==> src/rtl/core_pkg.sv <==
// Shared core definitions for the writeback path: data width, register index
// width and the writeback request record used by every producer.
package core_pkg;

  localparam int XLEN      = 32;
  localparam int REG_IDX_W = 5;

  typedef logic [REG_IDX_W-1:0] reg_idx_t;

  // One writeback producer's offer to the register-file write port.
  typedef struct packed {
    logic            valid;
    reg_idx_t        rd;
    logic [XLEN-1:0] data;
  } wb_req_t;

endpackage

==> src/rtl/rr_arbiter.sv <==
// Round-robin arbiter for the writeback port: starting at the pointer, the
// first valid requester (searching upward, modulo NUM_REQ) gets a one-hot grant.
// The pointer moves to one past the granted index on every transfer.
// Build option WB_ARB_FIXED_PRIO_EN: lowest index always wins and the pointer
// (together with its clock/reset ports) disappears.
module rr_arbiter #(
  parameter int NUM_REQ = 3
) (
`ifndef WB_ARB_FIXED_PRIO_EN
  input  logic                       clk,
  input  logic                       rst_n,
`endif
  input  logic [NUM_REQ-1:0]         req,
  output logic [NUM_REQ-1:0]         grant,
  output logic [$clog2(NUM_REQ)-1:0] grant_idx,
  output logic                       grant_valid
);

  localparam int IDX_W = $clog2(NUM_REQ);

`ifdef WB_ARB_FIXED_PRIO_EN

  // Fixed priority: scan from the top down so the lowest valid index is the last write.
  always_comb begin
    grant       = '0;
    grant_idx   = '0;
    grant_valid = 1'b0;
    for (int i = NUM_REQ - 1; i >= 0; i--) begin
      if (req[i]) begin
        grant_idx   = IDX_W'(i);
        grant_valid = 1'b1;
      end
    end
    if (grant_valid) grant[grant_idx] = 1'b1;
  end

`else

  logic [IDX_W-1:0] ptr;

  // Rotated priority search: the first valid index at or after ptr wins.
  always_comb begin
    int idx;
    idx         = 0;
    grant       = '0;
    grant_idx   = '0;
    grant_valid = 1'b0;
    for (int k = 0; k < NUM_REQ; k++) begin
      idx = (int'(ptr) + k) % NUM_REQ;
      if (!grant_valid && req[idx]) begin
        grant_valid = 1'b1;
        grant_idx   = IDX_W'(idx);
      end
    end
    if (grant_valid) grant[grant_idx] = 1'b1;
  end

  // Pointer advances past the winner only when a transfer actually happens.
  always_ff @(posedge clk or negedge rst_n) begin
    if (!rst_n) begin
      ptr <= '0;
    end else if (grant_valid) begin
      ptr <= (int'(grant_idx) == NUM_REQ - 1) ? '0 : grant_idx + 1'b1;
    end
  end

`endif

endmodule

==> src/rtl/wb_port_arbiter.sv <==
// Shares the register-file write port among NUM_REQ writeback producers.
// Grants are combinational (rr_arbiter); the accepted write is registered once
// and presented to the register file the following cycle. A pending-write
// scoreboard (busy) is set at issue and cleared when the write commits.
// Build option WB_ARB_FIXED_PRIO_EN selects fixed lowest-index priority.
module wb_port_arbiter
  import core_pkg::*;
#(
  parameter int NUM_REQ  = 3,
  parameter int XLEN     = core_pkg::XLEN,
  parameter int NUM_REGS = 32
) (
  input  logic                                clk,
  input  logic                                rst_n,
  input  logic [NUM_REQ-1:0]                  req_valid,
  input  logic [NUM_REQ-1:0][REG_IDX_W-1:0]   req_rd,
  input  logic [NUM_REQ-1:0][XLEN-1:0]        req_data,
  output logic [NUM_REQ-1:0]                  req_ready,
  input  logic                                alloc_valid,
  input  logic [REG_IDX_W-1:0]                alloc_rd,
  input  logic                                flush,
  output logic                                rf_we,
  output logic [REG_IDX_W-1:0]                rf_rd,
  output logic [XLEN-1:0]                     rf_wdata,
  output logic [NUM_REGS-1:0]                 busy
);

  localparam int IDX_W = $clog2(NUM_REQ);

  wb_req_t              reqs [NUM_REQ];
  logic [NUM_REQ-1:0]   arb_req;
  logic [NUM_REQ-1:0]   grant;
  logic [IDX_W-1:0]     grant_idx;
  logic                 grant_valid;
  logic [NUM_REGS-1:0]  busy_q;
  logic [NUM_REGS-1:0]  busy_next;

  for (genvar i = 0; i < NUM_REQ; i++) begin : g_req
    assign reqs[i]    = {req_valid[i], req_rd[i], req_data[i]};
    assign arb_req[i] = reqs[i].valid;
  end

  rr_arbiter #(
    .NUM_REQ (NUM_REQ)
  ) u_arb (
`ifndef WB_ARB_FIXED_PRIO_EN
    .clk         (clk),
    .rst_n       (rst_n),
`endif
    .req         (arb_req),
    .grant       (grant),
    .grant_idx   (grant_idx),
    .grant_valid (grant_valid)
  );

  // A grant is only ever issued to a valid requester, so grant doubles as ready.
  assign req_ready = grant;

  // Output stage: capture the winner; rd=0 consumes the slot but never writes.
  always_ff @(posedge clk or negedge rst_n) begin
    if (!rst_n) begin
      rf_we    <= 1'b0;
      rf_rd    <= '0;
      rf_wdata <= '0;
    end else begin
      rf_we <= grant_valid && (reqs[grant_idx].rd != '0);
      if (grant_valid) begin
        rf_rd    <= reqs[grant_idx].rd;
        rf_wdata <= reqs[grant_idx].data;
      end
    end
  end

  // Scoreboard next state: commit clears, issue sets afterwards so a new producer wins.
  always_comb begin
    busy_next = busy_q;
    if (flush) begin
      busy_next = '0;
    end else begin
      if (rf_we) busy_next[rf_rd] = 1'b0;
      if (alloc_valid && (alloc_rd != '0)) busy_next[alloc_rd] = 1'b1;
    end
    busy_next[0] = 1'b0;
  end

  // Scoreboard register; the hazard unit only ever sees the registered copy.
  always_ff @(posedge clk or negedge rst_n) begin
    if (!rst_n) begin
      busy_q <= '0;
    end else begin
      busy_q <= busy_next;
    end
  end

  assign busy = busy_q;

endmodule

==> config.mk <==
export PLATFORM = asap7
export DESIGN_NAME = wb_port_arbiter
export DESIGN_NICKNAME = d
export VERILOG_FILES = /design/src/rtl/core_pkg.sv /design/src/rtl/rr_arbiter.sv /design/src/rtl/wb_port_arbiter.sv
export SDC_FILE = /design/constraint.sdc
export NUM_CORES = 1
export LEC_CHECK = 0
export BUFFER_PORTS_ARGS = -buffer_cell BUFx2_ASAP7_75t_R
export CAP_MARGIN = 20
export CORE_MARGIN = 1.2
export CORE_UTILIZATION = 30
export CORNER = BC
export CTS_CLUSTER_SIZE = 10
export DETAILED_ROUTE_END_ITERATION = 6
export SETUP_SLACK_MARGIN = 20.0
export SLEW_MARGIN = 40
export SYNTH_ARGS = -nofsm -noshare
export SYNTH_HDL_FRONTEND = slang
export SYNTH_SLANG_ARGS = --single-unit
==> constraint.sdc <==
# times in ps, capacitances in fF
create_clock -name clk -period 230 [get_ports clk]
set_input_delay 34.5 -clock clk [delete_from_list [all_inputs] [get_ports clk]]
set_output_delay 34.5 -clock clk [all_outputs]
set_load 2 [all_outputs]
* After elaboration in Yosys (flattened, before gate mapping)
Cells that the tools add are included.
Storage, ports and cells: logic and storage cells 67, memory bits (read-only) 0, RAM bits 0, latch bits 0, memories kept 0, flip-flop bits (word level) 71, output and inout bits 73
Operators by class: muxes and demuxes 30, equality and inequality tests 1, div/mod/pow operators 3, bitwise gates (word level) 4, $lt $le $gt $ge 10, reduce and logical (&&, ||, !) cells 11, shift operators 0, multiply operators 0, add/sub/neg operators 3
Operators with widths (number):
- 2-to-1 mux 32 bit | 4
- < comparator 32 x 4 -> 1 bit (second input constant) | 3
- binary-select mux 38 bit (select 2 bit) | 1
- 2-to-1 mux 37 bit | 2
- remainder unit 32 x 3 -> 32 bit (second input constant) | 2
- AND 32 bit | 1
- remainder unit 3 x 3 -> 32 bit (second input constant) | 1
- inverter 32 bit | 1
- bitwise OR 32 bit | 1
- < comparator 5 x 6 -> 1 bit (second input constant) | 2
- 2-to-1 mux 1 bit | 12
- demux 1 bit (select 5 bit) | 2
- >= comparator 5 x 1 -> 1 bit (second input constant) | 2
- nonzero test 5 bit | 2
- 2-to-1 mux 2 bit | 4
- logical AND 1 bit | 7
- binary-select mux 1 bit (select 2 bit) | 3
- adder 2 x 1 -> 3 bit (second input constant) | 1
- adder 2 x 2 -> 3 bit (second input constant) | 1
- >= comparator 3 bit (second input constant) | 1
- < comparator 2 x 3 -> 1 bit (second input constant) | 1
- 2-to-1 mux 3 bit | 1
- inverter 2 -> 3 bit | 1
- adder 2 x 1 -> 2 bit (second input constant) | 1
- 4 further kinds | 5

* Depth between registers and ports, before layout
Gate-level depths: netlist (run 1).
word-level depth 17, mapped depth 8

* Modules after synthesis
A second synthesis (run 1) with hierarchy kept.
Unflattened totals: cells, all modules 476, area, all modules 61.557 µm²
Modules (own cells, without submodules):
- wb_port_arbiter | sequential area each 26.157 µm², instances 1, cells each 453, area an instance 58.947 µm²
- rr_arbiter | sequential area each 0.758 µm², instances 1, cells each 23, area an instance 2.610 µm²

* Worst setup path after synthesis (run 1)
OpenSTA, ideal clock, no wires.
path type flip-flop to flip-flop, from reg u_arb.ptr[0], to reg rf_wdata[0], cell stages (with the launch flop) 9, library setup time 5.2 ps, period minus slack after synthesis 193.2 ps, data arrival time 187.9 ps, path slack 36.8 ps, cell sequence DFFASRHQNx1 -> INVx3 -> AO21x2 -> AOI21x1 -> BUFx6f -> BUFx6f -> OR2x2 -> OA211x2 -> AO21x2
On the way: cells in the longest elaborated chain, start to end 15, elaborated cells on any way between the ends 28
RTL lines:
- start, declared | line rr_arbiter.sv:39 | logic [IDX_W-1:0] ptr;
- start signal, assigned | line rr_arbiter.sv:63 | ptr <= (int'(grant_idx) == NUM_REQ - 1) ? '0 : grant_idx + 1'b1;
- branches (longest 15 deep; another with remainder unit 32 x 3 -> 32 bit)
- end signal, assigned | line wb_port_arbiter.sv:69 | rf_wdata <= reqs[grant_idx].data;
- end, declared | line wb_port_arbiter.sv:24 | output logic [XLEN-1:0] rf_wdata,
Parallel ways; which one is timed is not known. The select of a mux whose other input is x is not followed. A chain may end at the register's enable or synchronous reset.

* Final worst setup path (run 1)
from reg u_arb.ptr[0], to out req_ready[0]
On the way: cells in the longest elaborated chain, start to end 16, elaborated cells on any way between the ends 30
RTL lines:
- branches (longest 15 deep; another with remainder unit 32 x 3 -> 32 bit)
- 2-to-1 mux 3 bit * | line rr_arbiter.sv:55 | if (grant_valid) grant[grant_idx] = 1'b1;
- end, declared | line wb_port_arbiter.sv:18 | output logic [NUM_REQ-1:0] req_ready,
Mark *: on every way between the ends. The select of a mux whose other input is x is not followed.

==> results of run 1 <==
[sequential cells by signal, indices dropped and copies added, names as in the netlist]
register   count
rf_wdata      32
busy          31
rf_rd          5
u_arb.ptr      2
rf_we          1
[critical path, stage by stage, from the launching register on]
cell and delay (ps):
DFFASRHQNx1 50, BUFx3 19, AND3x4 18, AOI21x1 12
BUFx6f 14, AND3x1 20, BUFx3 16
[synth_stat cells (all sizes together)]
library cell and n:
AO21 107, INV 84, DFFASRHQN 71, OA211 64
OR2 35, OA21 33, NOR2 32, BUF 31
AND3 20, OR3 12, OR4 5, AND2 4
AOI21 4, AO221 2, AO222 1, OA22 1
OA31 1, OAI21 1, TIEHI 1, TIELO 1
[worst max path at each step]
stage	from	end	slack [ps]	cells past startpoint
global route	u_arb.ptr[0]	req_ready[0]	-10	6
floorplan	u_arb.ptr[0]	rf_wdata[0]	37	8
global placement	u_arb.ptr[0]	req_ready[0]	16	6
CTS	u_arb.ptr[0]	req_ready[0]	-4	6
detailed placement	u_arb.ptr[0]	req_ready[0]	16	6
finish	u_arb.ptr[0]	req_ready[0]	-4	6
[cells by family (layout without fill, tap and decap cells)]
logic type	after synthesis	count (layout)	share of synthesized area (%)
other	2	72	0.135
DFF	71	71	41.5
buffers and inverters	115	334	9.65
and+or+nand+nor	108	108	14.7
AOI/OAI and AO/OA	214	214	34.0
[through the flow]
step,worst slack (ps),hold WS (ps)
2_1_floorplan,36.8,17.6
3_5_place_dp,16.5,48.2
6_report,-4.36,7.85
5_1_grt,-10.5,5.86
3_3_place_gp,15.8,48.3
4_1_cts,-4.47,6.60
[cell type report]
| class | count | area (sq um) | area share [%] |
|---|---|---|---|
| Tap cell | 106 | 3.09 | 3.44 |
| Sequential cell | 71 | 26.9 | 30.0 |
| Tie cell | 72 | 3.15 | 3.51 |
| Timing Repair Buffer | 234 | 19.3 | 21.5 |
| Inverter | 84 | 3.82 | 4.25 |
| Clock inverter | 5 | 0.467 | 0.520 |
| Clock buffer | 11 | 1.39 | 1.54 |
| Multi-Input combinational cell | 322 | 31.7 | 35.3 |
[placed cells by master (no fill, tap or decap)]
cell type	synthesis	final
BUFx2	24	192
INVx1	79	79
AO21x1	77	77
DFFASRHQNx1	71	71
TIEHIx1	1	71
OA211x2	64	64
OR2x2	35	35
OA21x2	33	33
NOR2x1	32	32
AO21x2	30	30
BUFx3	5	22
AND3x1	19	19
BUFx6f	2	15
OR3x1	12	12
BUFx4	0	9
OR4x1	5	5
AND2x2	4	4
AOI21x1	4	4
INVx5	0	4
BUFx12f	0	4
INVx3	2	3
INVx2	3	2
AO221x1	2	2
BUFx12	0	2
OAI21x1	1	1
AND3x4	0	1
AO222x2	1	1
OA22x2	1	1
OA31x2	1	1
TIELOx1	1	1
INVx4	0	1
BUFx4f	0	1
[routing by layer]
metal / up-vias / wire length [um] / global-route usage (%)
M3: 413 / 868 / 14.5
M7: - / 0 / 0
M1: 2241 / - / -
M6: 0 / 0 / 0
M2: 3152 / 732 / 16.7
M4: 113 / 291 / 5.43
M5: 2 / 120 / 3.41
[power by group]
part / leakage (nW) / switching, W / total (W) / internal, W
Clock: 1.50 / 0.000193 / 0.000360 / 0.000167
Combinational: 38.8 / 0.000289 / 0.000612 / 0.000323
Sequential: 7.84 / 0.0000267 / 0.000438 / 0.000412
[what timing repair did]
item / CTS / global route
setup buffers: 13 / 5
hold endpoints to repair: 5 / 0
pin swaps: 5 / 13
cloned: 2 / 3
hold buffers: 1 / 0
gates resized for setup: 21 / 15
setup endpoints to repair: 24 / 36
==> impl_metrics.tcl, run 1 <==
set metrics [dict create \
    outcome "complete, but fails checks" \
    violations "negative setup slack" \
    worst_pin_slew_ps 135 \
    cap_viol_max_count 0 \
    dieArea_sq_um 292 \
    path_max_fanout 2 \
    cts_buffers 9 \
    grt_max_degree 32 \
    relSlewSlack_pct 57.9 \
    finalPower_w 0.00141 \
    rsz0062_at_grt "true" \
    drtAntennaViolNets 0 \
    die_h_um 17.1 \
    powerDensity_nw_per_um2 15700 \
    via_count 5921 \
    grt_pass1_vias 5612 \
    io_buffers 194 \
    finalHoldViolations 0 \
    cp-start-kind "flop" \
    drc 0 \
    period_needed_ps 234 \
    synthCells 510 \
    htree_levels 3 \
    die_w_um 17.1 \
    reg2reg_depth 9 \
    ctsRootBufferMaster "BUFx4" \
    synth_top_area_share_pct 41.5 \
    r2r-start "u_arb.ptr[0]" \
    synth_area_leader_cell "DFFASRHQNx1" \
    finalCritPeriodShare_pct 102 \
    first_pass_iters 3 \
    p_leak_nw 48.1 \
    clk_pin_slew_ps 20 \
    dpl.cell_count 865 \
    tritoncts "built" \
    syn_area_sq_um 64.8 \
    grt_pass1_wl_um 3020 \
    ios 196 \
    dpl-instance-area_sq_um 84.5 \
    fillers 1205 \
    ir_drop_uv 4770 \
    arrival_ps 200 \
    dpl.hpwl_um 1520 \
    avgSynthCellArea_sq_um 0.127 \
    track_usage_pct 8.07 \
    fin_area_sq_um 89.8 \
    layout-drive-gt1-share_pct 53.2 \
    worstReg2RegEnd "rf_we" \
    r2r_setup_slack_ps 13 \
    grt-ovfl-total 0 \
    clock_latency_ps 48 \
    worst_ep_required_time_ps 196 \
    setup_violations 1 \
    hp-class "primary input to asynchronous set/reset pin" \
    finalWirelength_um 2010 \
    cts.sinks 71 \
    yosys.cell_types.count 26 \
    synth-seq-cells 71 \
    tns_ps -4.36 \
    final_cells 905 \
    area_delta_synth_final_pct 38.5 \
    clockBufferDepth 2 \
    max_freq_mhz 4270 \
    clock_skew_ps 3.04 \
    seq_area_frac_synth_pct 41.5 \
    wl_per_cell_um 2.22 \
    vias_per_cell 6.54 \
    slew_viol_final 0 \
    drt_iter0_drc 142 \
    end_kind "output pin" \
    antenna_cells 0 \
    row_count 53 \
    fin_util_pct 42.9 \
    place_congestion 0.564 \
    fin_ws_ps -4.36 \
    finalNetCount 917 \
    criticalPathCategory "flop to output pin" \
    synth_area_leaders "DFFASRHQNx1, OA211x2, AO21x1" \
    coreArea_sq_um 209 \
    synth_warnings 1 \
    initial_core_util_pct 31.0 \
]
Note: power is estimated with default switching activity, not from simulation.
==> run 2: changes to the inputs <==
SYNTH_HIERARCHICAL = 1   (was unset)
SYNTH_MINIMUM_KEEP_SIZE = 0   (was unset)
==> impl_metrics.tcl, run 2 <==
set metrics [dict create \
    grt-ovfl-total 0 \
    criticalPathCategory "flop to flop" \
    track_usage_pct 7.64 \
    synthTopCellsByCount "INVx1, AO21x1, DFFASRHQNx1, OA21x2, AND2x2" \
    rsz0062_at_grt "true" \
    layout_common_cells "BUFx2, INVx1, AO21x1, DFFASRHQNx1, TIEHIx1" \
    clock_latency_ps 47 \
    synth_comb_area_leader "compound AO/OA/AOI/OAI gates" \
    place_congestion 0.573 \
    synth_area_leaders "DFFASRHQNx1, OA21x2, AO21x1" \
    synth_top_area_share_pct 43.7 \
    drc 0 \
    wl_per_cell_um 2.09 \
    ir_drop_uv 3220 \
    finalCritPeriodShare_pct 94.5 \
    syn_area_sq_um 61.6 \
    outcome "finished, final reports clean" \
    swShare_pct 36.8 \
    die_h_um 16.7 \
    seq_power_share_pct 33.5 \
    grt_pass1_vias 5315 \
    cts_buffers 9 \
    dpl.hpwl_um 1390 \
    p_leak_nw 42.9 \
    path_max_fanout 5 \
    finalHoldViolations 0 \
    max_freq_mhz 4600 \
    p_int_w 0.000818 \
    tritoncts "built" \
    clk_pin_slew_ps 18 \
    yosys.area_share.simple_pct 14.9 \
    synth_area_leader_cell "DFFASRHQNx1" \
    synth-seq-cells 71 \
    first_pass_iters 4 \
    hp-class "primary input to flop" \
    htree_levels 3 \
    tns_ps 0 \
    seq_area_frac_synth_pct 43.7 \
    ctsRootBufferMaster "BUFx4" \
    synth_xor_area_share_pct 0 \
    synth_warnings 33 \
    slew_viol_final 0 \
    arrival_ps 263 \
    yosys.cell_types.count 23 \
    cts.sinks 71 \
    finalPower_w 0.00130 \
    period_needed_ps 217 \
    worst_pin_slew_ps 130 \
    setup_violations 0 \
    vias_per_cell 6.27 \
    clock_skew_ps 3.12 \
    post-synth-top-count-cell "INVx1" \
    io_buffers 194 \
    comb_power_share_pct 42.3 \
    end_kind "flop" \
    ys_async_sr_fraction_pct 100 \
    largest-register "rf_wdata" \
    antenna_cells 0 \
    largest_reg_flops 32 \
    ios 196 \
    initial_core_util_pct 30.8 \
    powerDensity_nw_per_um2 15100 \
    clockBufferDepth 2 \
    row_count 52 \
    layout-drive-gt1-share_pct 47.4 \
    coreArea_sq_um 200 \
    synthCells 476 \
    synthAdderAreaFrac_pct 0.213 \
    finalWirelength_um 1800 \
    clkPwrFrac_pct 24.2 \
    drt_iter0_drc 108 \
    synth_compound_gate_area_share_pct 31.1 \
    relSlewSlack_pct 59.5 \
    finalNetCount 875 \
    fillers 1057 \
    die_w_um 16.7 \
    drtAntennaViolNets 0 \
    cap_viol_max_count 0 \
    grt_pass1_wl_um 2730 \
    p_sw_w 0.000477 \
    area_delta_synth_final_pct 39.5 \
    layout_commonest_cell "BUFx2" \
    via_count 5399 \
    synthFlopType "DFFASRHQNx1" \
    worst_ep_required_time_ps 276 \
    dieArea_sq_um 280 \
    grt_max_degree 34 \
    cp-start-kind "flop" \
    avgSynthCellArea_sq_um 0.129 \
]
## run 2: cell count changes after synthesis, moves of 5 or more
cell     delta
AO21x1      -6
NAND2x1     +7
AO221x1    +30
OA21x2     +33
AO21x2     -30
OA211x2    -63
INVx1       +5
OR2x2      -35
AND2x2     +35
## run 2: cell families after synthesis
group | after synthesis
AO/OA/AOI/OAI | 181
buffers and inverters | 116
AND/OR/NAND/NOR | 104
flip-flops | 71
other | 3
adder cells (fa/ha/maj) | 1
## run 2: path summary, 6_finish.rpt
kind / start / endpoint / slack (ps) / cells after the start
setup reg to reg: u_arb/ptr[0] / rf_we / 13 / 9
hold / removal: req_valid[0] / u_arb/ptr[0] / 9 / 2
setup / recovery: u_arb/ptr[0] / rf_we / 13 / 9
hold reg to reg: rf_wdata[8] / rf_wdata[8] / 49 / 2
min in group asynchronous: rst_n / rf_wdata[27] / 12 / 2
max in group asynchronous: rst_n / rf_wdata[0] / 157 / 3
## run 2: cell type report
type	instances	area (sq um)	share of cell area, %
Multi-Input combinational cell	286	28.7	33.4
Sequential cell	71	26.9	31.4
Timing Repair Buffer	226	18.3	21.3
Inverter	86	3.94	4.59
Tie cell	72	3.15	3.67
Tap cell	104	3.03	3.53
Clock buffer	10	1.09	1.27
Clock inverter	6	0.729	0.849
## run 2: worst max-delay path, cell delays in order, from the launching register on
cell,delay [ps]
DFFASRHQNx1,47
BUFx3,19
INVx3,6
AO21x1,16
AO32x2,29
AND2x4,21
BUFx6f,15
AO22x2,19
OR4x1,26
OA21x2,17
## run 2: metrics by stage
step / hold slack [ps] / instance area [sq um] / worst slack (ps) / instances / util (%)
2_1_floorplan: 17.6 / 65.1 / 14.6 / 545 / -
3_3_place_gp: 49.3 / 81.2 / 16.5 / 827 / 40.6
3_5_place_dp: 49.0 / 81.2 / 14.8 / 827 / 40.6
4_1_cts: 5.90 / 84.7 / 13.4 / 856 / 42.3
5_1_grt: 6.01 / 85.8 / 8.38 / 861 / 42.9
6_report: 9.01 / 85.8 / 12.7 / 861 / 42.9
## run 2: timing repair
action,4_1_cts,5_1_grt
gates resized for setup,20,16
cloned,2,2
setup buffers,9,3
hold buffers,2,0
pin swaps,3,4
endpoints found under the hold margin,6,0
setup endpoints to repair,37,37
## run 2: power by group through the flow
stage	clock network [W]	logic, W	registers, W
floorplan	0	0.000347	0.000440
global placement	0	0.000497	0.000443
detailed placement	0	0.000499	0.000444
CTS	0.000321	0.000529	0.000434
global route	0.000336	0.000574	0.000436
finish	0.000314	0.000548	0.000434
## run 2: per-layer routing
metal  global-route usage, %  routed length, um
M2                      16.0                652
M5                      3.06                 88
M6                         0                  0
M3                      13.4                771
M4                      5.57                286
M7                         0                  0
==> run 3: changes to the inputs <==
clock period = 210 ps   (was 230 ps; I/O delays follow)
==> impl_metrics.tcl, run 3 (synthesis gave the netlist of run 2 again) <==
set metrics [dict create \
    outcome "complete, but fails checks" \
    violations "negative setup slack" \
    grt_max_degree 34 \
    cap_viol_max_count 0 \
    cp-start-kind "flop" \
    comb_power_share_pct 41.4 \
    antenna_cells 0 \
    crit_slowest_cell "DFFASRHQNx1" \
    fin_hold_ws_ps 7.35 \
    vias_per_cell 6.24 \
    fin_util_pct 43.6 \
    rsz0062_at_grt "true" \
    powerDensity_nw_per_um2 17200 \
    clkPwrFrac_pct 27.3 \
    critical_path_buf_inv_count 2 \
    m3_length_um 777 \
    area_delta_synth_final_pct 41.9 \
    period_needed_ps 219 \
    finalCritPeriodShare_pct 104 \
    path_cells "AO21x1, AOI221x1, BUFx6f, BUFx6f, AND2x4, AO21x1, AO22x2, OR4x1, OA21x2" \
    finalHoldViolations 0 \
    drtAntennaViolNets 0 \
    die_h_um 16.7 \
    clockBufferDepth 2 \
    place_ws_ps -6.94 \
    setup_violations 25 \
    end_kind "flop" \
    fin_ws_ps -9.27 \
    cts.sinks 71 \
    grt_pass1_vias 5325 \
    finalWirelength_um 1790 \
    first_pass_iters 4 \
    m2_length_um 671 \
    coreArea_sq_um 200 \
    seq_power_share_pct 31.3 \
    dpl.hpwl_um 1390 \
    layout-drive-gt1-share_pct 48.0 \
    hp-class "primary input to flop" \
    ctsRootBufferMaster "BUFx4" \
    p_int_w 0.00100 \
    clock_latency_ps 47 \
    track_usage_pct 7.77 \
    arrival_ps 263 \
    swShare_pct 33.4 \
    dieArea_sq_um 280 \
    clk_pin_slew_ps 16 \
    initial_core_util_pct 30.8 \
    cts_buffers 9 \
    ios 196 \
    tritoncts "built" \
    path_max_fanout 5 \
    layout_commonest_cell "BUFx2" \
    worst_ep_required_time_ps 254 \
    ir_drop_uv 4350 \
    finalNetCount 885 \
    route.m4.wl_um 258 \
    p_sw_w 0.000503 \
    wl_per_cell_um 2.06 \
    crit_family "compound AO/OA/AOI/OAI gates" \
    clock_skew_ps 4.03 \
    layout_common_cells "BUFx2, INVx1, AO21x1, DFFASRHQNx1, TIEHIx1" \
    critPathMaxStageDelay_ps 53 \
    fillers 1057 \
    worst_pin_slew_ps 128 \
    criticalPathCategory "flop to flop" \
    largest_reg_flops 32 \
    slew_viol_final 0 \
    multi_input_area_sq_um 29.2 \
    ff_latch_area_sq_um 26.9 \
    p_leak_nw 44.5 \
    place_congestion 0.564 \
    row_count 52 \
    drt_iter0_drc 134 \
    grt_pass1_wl_um 2780 \
    htree_levels 3 \
    io_buffers 194 \
    finalPower_w 0.00151 \
    die_w_um 16.7 \
    largest-register "rf_wdata" \
    grt-ovfl-total 0 \
    via_count 5422 \
    max_freq_mhz 4560 \
    drc 0 \
    relSlewSlack_pct 59.8 \
]
[run 3: power by group through the flow]
| stage | Sequential [W] | Combinational, W | Clock, W |
|---|---|---|---|
| after floorplan | 0.000482 | 0.000380 | 0 |
| after global placement | 0.000481 | 0.000562 | 0 |
| after detailed placement | 0.000482 | 0.000566 | 0 |
| after CTS | 0.000472 | 0.000619 | 0.000417 |
| after global routing | 0.000474 | 0.000654 | 0.000433 |
| final | 0.000471 | 0.000624 | 0.000411 |
[run 3: per-layer routing]
layer | track usage [%] | vias to the layer above | share of wire, %
M3 | 13.6 | 366 | 43
M1 | - | 2102 | -
M5 | 2.86 | 0 | 4.5
M6 | 0 | 0 | 0
M7 | 0 | - | 0
M2 | 17.0 | 2868 | 38
M4 | 5.09 | 86 | 14
[run 3: final timing paths]
check	end	cells past startpoint	startpoint	slack, ps
max in group asynchronous	busy[3]	3	rst_n	128
setup / recovery	rf_we	9	u_arb/ptr[0]	-9
hold / removal	u_arb/ptr[0]	2	req_valid[0]	7
min in group asynchronous	busy[6]	2	rst_n	10
hold reg to reg	rf_wdata[31]	2	rf_wdata[31]	49
setup reg to reg	rf_we	9	u_arb/ptr[0]	-9
[run 3: worst reg2reg max path: cells and delay by family (launching register included)]
kind	cells	stage delay, ps
DFF	1	53
and+or+nand+nor	2	40
buffers and inverters	2	36
AOI/OAI and AO/OA	5	89
[run 3: through the flow]
stage               TNS [ps]  std cells  area [sq um]
floorplan               -119        545          65.1
global placement       -66.6        836          82.1
detailed placement      -158        836          82.1
CTS                    -52.3        866          87.0
global route            -272        869          87.3
finish                 -82.1        869          87.3
[run 3: repair_timing]
action / in CTS / in global routing
hold buffers: 1 / 1
gates resized for setup: 34 / 3
setup endpoints to repair: 41 / 42
pin swaps: 15 / 4
endpoints found under the hold margin: 1 / 1
setup buffers: 11 / 2
gates cloned: 4 / 0
[run 3: final cells by class]
type	instances	area share, %
Multi-Input combinational cell	286	33.4
Sequential cell	71	30.8
Timing Repair Buffer	236	22.0
Inverter	86	4.42
Tie cell	72	3.61
Tap cell	104	3.47
Clock buffer	13	2.12
Clock inverter	1	0.100
